### src/rtl/shift_add_multiplier_seq.sv
`default_nettype none
// ============================================================================
// Module      : shift_add_multiplier_seq
// Description : Iterative unsigned shift-and-add multiplier, one partial
//               product per clock, with a single-cycle done strobe.
// Revision    : 1.0 - initial release
// ============================================================================
module shift_add_multiplier_seq #(
    parameter int W = 4
) (
    input  logic             clk,
    input  logic             reset_asynchronous_n,
    input  logic             start,
    input  logic [W-1:0]     operand_a,
    input  logic [W-1:0]     operand_b,
    output logic [2*W-1:0]   product,
    output logic             busy,
    output logic             done
);

    localparam int CW = $clog2(W + 1);

    typedef enum logic [1:0] {
        S_IDLE = 2'd0,
        S_RUN  = 2'd1,
        S_DONE = 2'd2
    } state_t;

    state_t             r_state;
    logic [2*W-1:0]     r_mcand;
    logic [2*W-1:0]     r_acc;
    logic [W-1:0]       r_mplier;
    logic [CW-1:0]      r_count;
    logic [2*W-1:0]     w_acc_next;

    // Accumulator value after this step, so the final add lands directly in product.
    always_comb begin
        w_acc_next = r_acc;
        if (r_mplier[0]) begin
            w_acc_next = r_acc + r_mcand;
        end
    end

    always_ff @(posedge clk or negedge reset_asynchronous_n) begin
        if (!reset_asynchronous_n) begin
            r_state  <= S_IDLE;
            r_mcand  <= '0;
            r_acc    <= '0;
            r_mplier <= '0;
            r_count  <= '0;
            product  <= '0;
            busy     <= 1'b0;
            done     <= 1'b0;
        end else begin
            case (r_state)
                S_IDLE: begin
                    if (start) begin
                        r_mcand  <= {{W{1'b0}}, operand_a};
                        r_mplier <= operand_b;
                        r_acc    <= '0;
                        r_count  <= CW'(W);
                        r_state  <= S_RUN;
                        busy     <= 1'b1;
                    end
                end
                S_RUN: begin
                    r_acc    <= w_acc_next;
                    r_mcand  <= r_mcand << 1;
                    r_mplier <= r_mplier >> 1;
                    r_count  <= r_count - CW'(1);
                    if (r_count == CW'(1)) begin
                        product <= w_acc_next;
                        busy    <= 1'b0;
                        done    <= 1'b1;
                        r_state <= S_DONE;
                    end
                end
                S_DONE: begin
                    done    <= 1'b0;
                    r_state <= S_IDLE;
                end
                default: begin
                    busy    <= 1'b0;
                    done    <= 1'b0;
                    r_state <= S_IDLE;
                end
            endcase
        end
    end

endmodule
`default_nettype wire

### config.mk
export PLATFORM = asap7
export DESIGN_NAME = shift_add_multiplier_seq
export DESIGN_NICKNAME = d
export VERILOG_FILES = /design/src/rtl/shift_add_multiplier_seq.sv
export SDC_FILE = /design/constraint.sdc
export NUM_CORES = 1
export LEC_CHECK = 0
export BUFFER_PORTS_ARGS = -buffer_cell BUFx2_ASAP7_75t_R
export CAP_MARGIN = 20
export CELL_PAD_IN_SITES_DETAIL_PLACEMENT = 0
export CELL_PAD_IN_SITES_GLOBAL_PLACEMENT = 1
export CORE_UTILIZATION = 50
export CORNER = BC
export CTS_BUF_LIST = BUFx4_ASAP7_75t_R
export DETAILED_ROUTE_END_ITERATION = 8
export PLACE_DENSITY = 0.8
export SETUP_SLACK_MARGIN = 5.0
export SYNTH_ARGS = -nofsm -noshare
export SYNTH_HDL_FRONTEND = slang
export SYNTH_SLANG_ARGS = --single-unit
### constraint.sdc
# times in ps, capacitances in fF
create_clock -name clk -period 240 [get_ports clk]
set_clock_uncertainty 5 [all_clocks]
set_input_delay 24 -clock clk [delete_from_list [all_inputs] [get_ports clk]]
set_output_delay 24 -clock clk [all_outputs]
set_load 5 [all_outputs]
### After elaboration in Yosys (flattened, before gate mapping)

Cells that the tools add are included.

| word-level totals | value |
|---|---|
| logic and storage cells | 41 |
| flip-flop bits (word level) | 35 |
| output and inout bits | 10 |
| input bits | 11 |

| operators by class | value |
|---|---|
| equality and inequality tests | 5 |
| multiplexer cells | 17 |
| $add $sub $neg | 2 |
| bitwise gates (word level) | 2 |
| reductions and logical operators | 7 |

Operators by type and width:

| cell | count |
|---|---|
| case mux 8 bit (2 select lines) | 2 |
| two-way mux 8 bit | 3 |
| adder 8 bit | 1 |
| case mux 4 bit (2 select lines) | 1 |
| AND reduction 2 bit | 4 |
| case mux 3 bit (2 select lines) | 1 |
| two-way mux 2 bit | 2 |
| two-way mux 4 bit | 1 |
| != test 2 bit, second input constant | 2 |
| case mux 2 bit (2 select lines) | 1 |
| == test 3 x 1 -> 1 bit, second input constant | 1 |
| two-way mux 1 bit | 3 |
| two-way mux 3 bit | 1 |
| case mux 1 bit (3 select lines) | 1 |
| AND reduction 3 bit | 1 |
| subtractor 3 x 1 -> 3 bit, second input constant | 1 |
| == test 2 x 1 -> 1 bit, second input constant | 1 |
| == test 2 bit, second input constant | 1 |
| zero test 2 bit | 1 |
| NOT 1 bit | 2 |
| case mux 1 bit (2 select lines) | 1 |
| nonzero test 2 bit | 1 |

### Depth between registers and ports, before layout

Gate-level depths: netlist of run 1.

| depth | value |
|---|---|
| word-level depth | 3 |
| mapped depth | 9 |
| mapped depth without buffers | 8 |

### Worst setup path before layout of run 1

Ideal clock, no wire load.

| timing path | value |
|---|---|
| path type | register to register |
| from | reg r_acc[0] |
| to | reg r_acc[6] |
| period minus slack after synthesis | 227.3 ps |
| path buffers | 0 |
| required time | 220.1 ps |
| library setup time | 14.9 ps |
| stages on the path, launching flop included | 9 |
| path slack | 12.7 ps |
| arrival | 207.3 ps |
| cells stage by stage | DFFASRHQNx1 > NOR2x1 > FAx1 > MAJx2 > MAJx2 > OA21x2 > XNOR2x1 > AND4x1 > AO221x1 |

| between the ends | value |
|---|---|
| cells in the longest elaborated chain, start to end | 3 |

Ends and longest elaborated chain:

| what | RTL line | source |
|---|---|---|
| from (decl) | 31 | `logic [2*W-1:0] r_acc;` |
| from (signal assigned) | 67 | `r_acc <= w_acc_next;` |
| adder 8 bit | 40 | `w_acc_next = r_acc + r_mcand;` |
| two-way mux 8 bit | 39 | `if (r_mplier[0]) begin` |
| case mux 8 bit (2 select lines) | 55 | `case (r_state)` |

No other way between the ends.
A chain may end at the register's enable or synchronous reset.

### Final worst setup path of run 1

| timing path | value |
|---|---|
| from | reg r_acc[1] |
| to | reg product[4] |

| between the ends | value |
|---|---|
| cells in the longest elaborated chain, start to end | 2 |

Ends and longest elaborated chain:

| what | RTL line | source |
|---|---|---|
| adder 8 bit | 40 |  |
| two-way mux 8 bit | 39 |  |
| to (signal assigned) | 72 | `product <= w_acc_next;` |
| to (decl) | 16 | `output logic [2*W-1:0] product,` |

No other way between the ends.

==> results.ini, run 1 <==
[die]
die-area_um2=96.3
dieHeight_um=9.81
initial_core_util_pct=51.9
num_rows=28
core_region_area_um2=58.8
io_pins=21
die_width_um=9.81

[synth]
syn_inst=208
ys.flop_type=DFFASRHQNx1
synth_top_area_share_pct=43.5
yosys.area.top_type=DFFASRHQNx1
synth_seq_cells=35
ys_seq_area_share_pct=43.5
syn_area_um2=30.5
ys_warn_count=1
synthTopCellsByArea=DFFASRHQNx1 43%, AO21x1 4.0%, OA211x2 3.8%
yosys-top-cells-count=35 x DFFASRHQNx1, 26 x INVx1, 14 x AO21x1, 12 x NAND2x1, 10 x OA211x2
synth.distinct_cells=36
yosysMostFrequentCell=DFFASRHQNx1
ys_async_sr_fraction_pct=100
avgSynthCellArea_um2=0.147

[critical_path]
cp_common_cell=MAJx2
cp.depth=8
critical_path.max_stage_delay_ps=44
endpoint=product[4]
worst-path-max-fanout=3
cp-end-kind=register
worstReg2RegStart=r_acc[1]
critPathSlowestCell=DFFASRHQNx1
arrival_ps=249
path_buf_inv=1
rrSetupSlack_ps=14
setup.worst_path.start=r_acc[1]
cp-start-kind=register
r2r_end=product[4]
crit_chain=INVx1, FAx1, MAJx2, MAJx2, XOR2x2, AND2x2, XNOR2x2, AO21x1
critical-path-top-delay-family=adder cells
worstSetupPathType=reg -> reg
r2r_cells=8
required_ps=263

[timing]
finalMaxSlewViolations=0
fmax_mhz=4420
holdWs_ps=2.47
worst_pin_slew_ps=114
rsz0062_at_grt=no
setup_viol=0
final-hold-violation-count=0
final.setup.tns_ps=0
finalCritPeriodShare_pct=94.2
relSlewSlack_pct=64.3
period_minus_slack_ps=226

[placed_design]
io_buffers=20
place.gp.congestion=0.513
dpl.hpwl_um=390

[finish]
diodes=0
nets=285
regArea_um2=13.3
multi_input_area_um2=15.0
layout-drive-gt1-share_pct=35.0
syn2layout_area_growth_pct=18.7
fillers=365

[cts]
cts_resized=0
cts_inserted_buffers=5
cts.clk_slew.worst_paths_ps=18
clock_sinks=35
cts_tree=built
cts-root-buf=BUFx4
cts_buffer_depth=2
htreeDepth=2
insertion_delay_ps=42

[global_routing]
grt_max_degree=36
overflow=0
grt.total_usage_pct=7.18
grt_pass1_wl_um=890
grt_pass1_vias=1920

[route]
vias=2024
wire_per_inst_um=1.58
viasPerCell=6.13
ant_nets=0
drc=0
drt_iter0_markers=38
drt_wl_total_um=523
first_pass_iters=3

[power_and_ir_drop]
powerDensity_nw_per_um2=41100
p_leak_nw=18.1
ir_drop_mv=7.86
power.total_mw=1.49

[min_path]
hp-class=in -> reg

[job]
drv_cap=0

[status]
status=completed

## state kept, by name, summed over array words and instances (netlist names)
name      count
product       8
r_mcand       8
busy          1
r_acc         8
r_state       2
done          1
r_count       3
r_mplier      4
## final cells by class
| class | count | share of cell area (%) |
|---|---|---|
| Timing Repair Buffer | 36 | 7.81 |
| Sequential cell | 35 | 36.6 |
| Tap cell | 56 | 4.51 |
| Clock buffer | 6 | 1.69 |
| Inverter | 27 | 3.30 |
| Clock inverter | 2 | 0.322 |
| Multi-Input combinational cell | 133 | 41.5 |
| Tie cell | 35 | 4.23 |
## routing by layer
layer  up-vias  routed length, um  global-route usage (%)
M7           -                  0                       0
M6           0                  0                       0
M5           0                 12                    2.05
M4          14                 38                    2.30
M3          80                248                    13.9
M2        1141                224                    16.8
M1         789                  -                       -
## kinds of logic after synthesis
| kind of cell | share of synthesized area, % |
|---|---|
| xor+xnor | 7.64 |
| other cells | 0.143 |
| fa+ha+maj | 2.82 |
| flops | 43.5 |
| compound gates | 23.6 |
| simple gates | 15.2 |
| buf+inv | 7.12 |
## report_power, final
part	internal, mW	switching [mW]	total, mW
clock network	0.0624	0.0745	0.137
logic	0.450	0.460	0.909
registers	0.349	0.0949	0.444
total	0.861	0.629	1.49
## how the worst min path moves through the flow
stage | start | to | slack (ps) | cells past startpoint
detailed placement | r_mplier[2] | r_mplier[2] | 34 | 1
CTS | operand_a[0] | r_mcand[0] | 3 | 3
floorplan | reset_asynchronous_n | busy | 2 | 0
finish | operand_a[0] | r_mcand[0] | 2 | 3
global placement | r_mplier[2] | r_mplier[2] | 34 | 1
global route | operand_a[0] | r_mcand[0] | 2 | 3
## through the flow
| stage | instances | worst slack, ps | util (%) | area (um2) |
|---|---|---|---|---|
| 6_report | 330 | 13.9 | 61.6 | 36.2 |
| 5_1_grt | 330 | 8.35 | 61.6 | 36.2 |
| 4_1_cts | 330 | 15.0 | 61.6 | 36.2 |
| 3_5_place_dp | 320 | 18.1 | 60.1 | 35.4 |
| 3_3_place_gp | 320 | 19.7 | 60.1 | 35.4 |
| 2_1_floorplan | 242 | 12.7 | - | 32.0 |
## cells in the final DEF (no fill, tap or decap), drive strengths merged, types with 4 or more instances in the layout
cell type,synthesis,routed
BUF,12,42
DFFASRHQN,35,35
TIEHI,1,35
INV,27,29
AO21,15,15
NAND2,13,13
XNOR2,11,11
OA211,10,10
AND2,10,10
AOI21,9,9
OA21,8,8
AND3,8,8
OAI21,7,7
OAI22,6,6
MAJ,5,5
OR2,5,5
OR3,5,5
NOR2,4,4
AO32,4,4
## repair_timing
action | CTS | global route
setup buffers | 0 | 0
hold endpoints to repair | 21 | 0
hold buffers | 2 | 0
## worst register-to-register path, stage by stage, from the launching register on
cell	delay [ps]
DFFASRHQNx1	44
INVx1	16
FAx1	24
MAJx2	25
MAJx2	21
XOR2x2	24
AND2x2	18
XNOR2x2	22
AO21x1	13
(Power assumes the default switching activity.)
==> inputs of run 2 (changes only) <==
--- a/config.mk
+++ b/config.mk
@@ -9,6 +9,7 @@
 export CAP_MARGIN = 20
 export CELL_PAD_IN_SITES_DETAIL_PLACEMENT = 0
 export CELL_PAD_IN_SITES_GLOBAL_PLACEMENT = 1
+export CORE_ASPECT_RATIO = 1.1
 export CORE_UTILIZATION = 50
 export CORNER = BC
 export CTS_BUF_LIST = BUFx4_ASAP7_75t_R
==> run 2 against run 1 <==
Net effect:
- first-iteration DRC count fell by 21%
- critical path depth did not move
- power rose by 0.20%
- critical path type unchanged
- combinational power rose by 2%
- sequential share of layout area fell by 0.18 points
- cell count rose by 1.2%
- count of clock-buffer cells in the layout did not move
- largest cell class unchanged
- sequential power fell by 2%
- global-route usage rose by 0.094 points
- clock power fell by 6%
==> results.ini, run 2 (synthesized netlist as in run 1, its figures left out) <==
[status]
status=completed  ; unchanged

[finish]
syn2layout_area_growth_pct=19.2  ; was 18.7%
regArea_um2=13.3  ; unchanged
fillers=348  ; was 365
nets=287  ; was 285
top_regs=product: 8 flops, r_acc: 8 flops, r_mcand: 8 flops  ; unchanged
layout.cells.most_common_list=35 x DFFASRHQNx1, 35 x TIEHIx1, 26 x INVx1, 22 x BUFx2, 16 x BUFx3  ; was 35 x DFFASRHQNx1, 35 x TIEHIx1, 26 x INVx1, 22 x BUFx2
layout-drive-gt1-share_pct=35.0  ; unchanged
final_area_um2=36.4  ; was 36.2 um2
multi_input_area_um2=15.0  ; unchanged
diodes=0  ; unchanged

[min_path]
hp-class=in -> reg  ; unchanged

[timing]
worst_pin_slew_ps=114  ; about the same
final-hold-violation-count=0  ; unchanged
period_minus_slack_ps=223  ; was 226 ps
fmax_mhz=4490  ; was 4420 MHz
finalMaxSlewViolations=0  ; unchanged
rsz0062_at_grt=no  ; unchanged
setup_viol=0  ; unchanged
final.setup.tns_ps=0  ; unchanged
relSlewSlack_pct=64.5  ; was 64.3%
finalCritPeriodShare_pct=92.9  ; was 94.2%

[route]
drt_iter0_markers=30  ; was 38
vias=2108  ; was 2,024
drt_wl_total_um=537  ; was 523 um
drc=0  ; unchanged
wire_per_inst_um=1.61  ; was 1.58 um
first_pass_iters=2  ; was 3
viasPerCell=6.31  ; was 6.13
ant_nets=0  ; unchanged

[power_and_ir_drop]
swShare_pct=42.0  ; was 42.2%
p_leak_nw=18.2  ; was 18.1 nW
p_int_mw=0.867  ; was 0.861 mW
powerDensity_nw_per_um2=41000  ; was 41,100 nW/um2
p_comb_share_pct=62.1  ; was 61.0%
ir_drop_mv=6.33  ; was 7.86 mV
clockPowerShare_pct=8.6  ; was 9.2%
seqPwrFrac_pct=29.3  ; was 29.8%
switchingPower_mw=0.627  ; was 0.629 mW

[placed_design]
place.gp.congestion=0.522  ; was 0.513
dpl.hpwl_um=386  ; was 390 um
dpl_cell_area_um2=35.6  ; was 35.4 um2
io_buffers=20  ; unchanged

[die]
io_pins=21  ; unchanged
initial_core_util_pct=50.9  ; was 51.9%
num_rows=30  ; was 28
core_region_area_um2=59.9  ; was 58.8 um2
die_width_um=9.45  ; was 9.81 um
die-area_um2=96.3  ; about the same
dieHeight_um=10.2  ; was 9.81 um

[cts]
cts.clk_slew.worst_paths_ps=14  ; was 18 ps
cts-root-buf=BUFx4  ; unchanged
clock_sinks=35  ; unchanged
cts_buffer_depth=2  ; unchanged
htreeDepth=2  ; unchanged
cts_inserted_buffers=5  ; unchanged
cts_tree=built  ; unchanged
cts_setup_buffers=0  ; unchanged
insertion_delay_ps=40  ; was 42 ps

[critical_path]
worst-path-max-fanout=4  ; was 3
cp-start-kind=register  ; unchanged
cp-end-kind=register  ; unchanged
arrival_ps=246  ; was 249 ps
worstSetupPathType=reg -> reg  ; unchanged
required_ps=263  ; about the same

[global_routing]
grt_pass1_wl_um=877  ; was 890 um
overflow=0  ; unchanged
grt.total_usage_pct=7.28  ; was 7.18%
grt_pass1_vias=1878  ; was 1,920
grt_max_degree=36  ; unchanged

[job]
drv_cap=0  ; unchanged

==> run 2: cell types whose count changed in the layout (fill, tap and decap cells not counted) <==
cell / previous run / this run
BUFx3: 14 / 16
INVx2: 3 / 1
==> run 2: routing by layer <==
| metal | vias to the layer above | wire length (um) | part of all wire [%] | track usage [%] |
|---|---|---|---|---|
| M1 | 795 | - | - | - |
| M2 | 1222 | 204 | 38 | 15.6 |
| M3 | 78 | 279 | 52 | 15.2 |
| M4 | 13 | 39 | 7.3 | 2.41 |
| M5 | 0 | 13 | 2.4 | 2.27 |
| M6 | 0 | 0 | 0 | 0 |
| M7 | - | 0 | 0 | 0 |
==> run 2: metrics by stage <==
| step | hold slack (ps) | setup WS (ps) | instances | power [mW] | utilization [%] |
|---|---|---|---|---|---|
| CTS | 3.00 | 16.4 | 334 | 1.50 | 60.8 |
| detailed placement | 33.6 | 18.1 | 326 | 1.37 | 59.5 |
| global route | 2.55 | 10.9 | 334 | 1.54 | 60.8 |
| global placement | 33.2 | 20.2 | 326 | 1.37 | 59.5 |
| floorplan | 2.10 | 12.7 | 242 | 1.23 | - |
| finish | 3.71 | 17.1 | 334 | 1.49 | 60.8 |
==> run 2: final timing paths <==
kind | from | end | slack [ps] | cells after the start
setup / recovery | r_acc[1] | r_acc[6] | 17 | 8
setup reg to reg | r_acc[1] | r_acc[6] | 17 | 8
max in group asynchronous | reset_asynchronous_n | r_mplier[1] | 198 | 2
hold reg to reg | r_mplier[1] | r_mplier[1] | 34 | 1
hold / removal | operand_a[0] | r_mcand[0] | 4 | 3
min in group asynchronous | reset_asynchronous_n | product[6] | 9 | 2
==> run 2: timing repair <==
action	CTS	global route
gates resized for setup	0	0
endpoints found under the hold margin	9	0
hold buffers	2	0
setup endpoints to repair	0	0
==> run 2: power groups by stage <==
| stage | clock, mW | combinational, mW | sequential (mW) |
|---|---|---|---|
| 3_3_place_gp | 0 | 0.923 | 0.442 |
| 3_5_place_dp | 0 | 0.927 | 0.443 |
| 5_1_grt | 0.136 | 0.963 | 0.444 |
| 4_1_cts | 0.130 | 0.929 | 0.438 |
| 2_1_floorplan | 0 | 0.791 | 0.440 |
| 6_report | 0.129 | 0.927 | 0.437 |
==> run 2: area by class of cell <==
type                            count  share of cell area, %
Tap cell                           60                   4.81
Tie cell                           35                   4.21
Inverter                           27                   3.28
Sequential cell                    35                   36.4
Multi-Input combinational cell    133                   41.3
Clock buffer                        6                   1.68
Timing Repair Buffer               38                   8.25
==> run 2: worst max-delay path, cell delays in order, from the launching register on <==
cell and delay [ps]:
DFFASRHQNx1 43, INVx1 14, FAx1 28, MAJx2 23
MAJx2 19, OA21x2 21, XNOR2x1 19, AND4x1 23
AO221x1 15
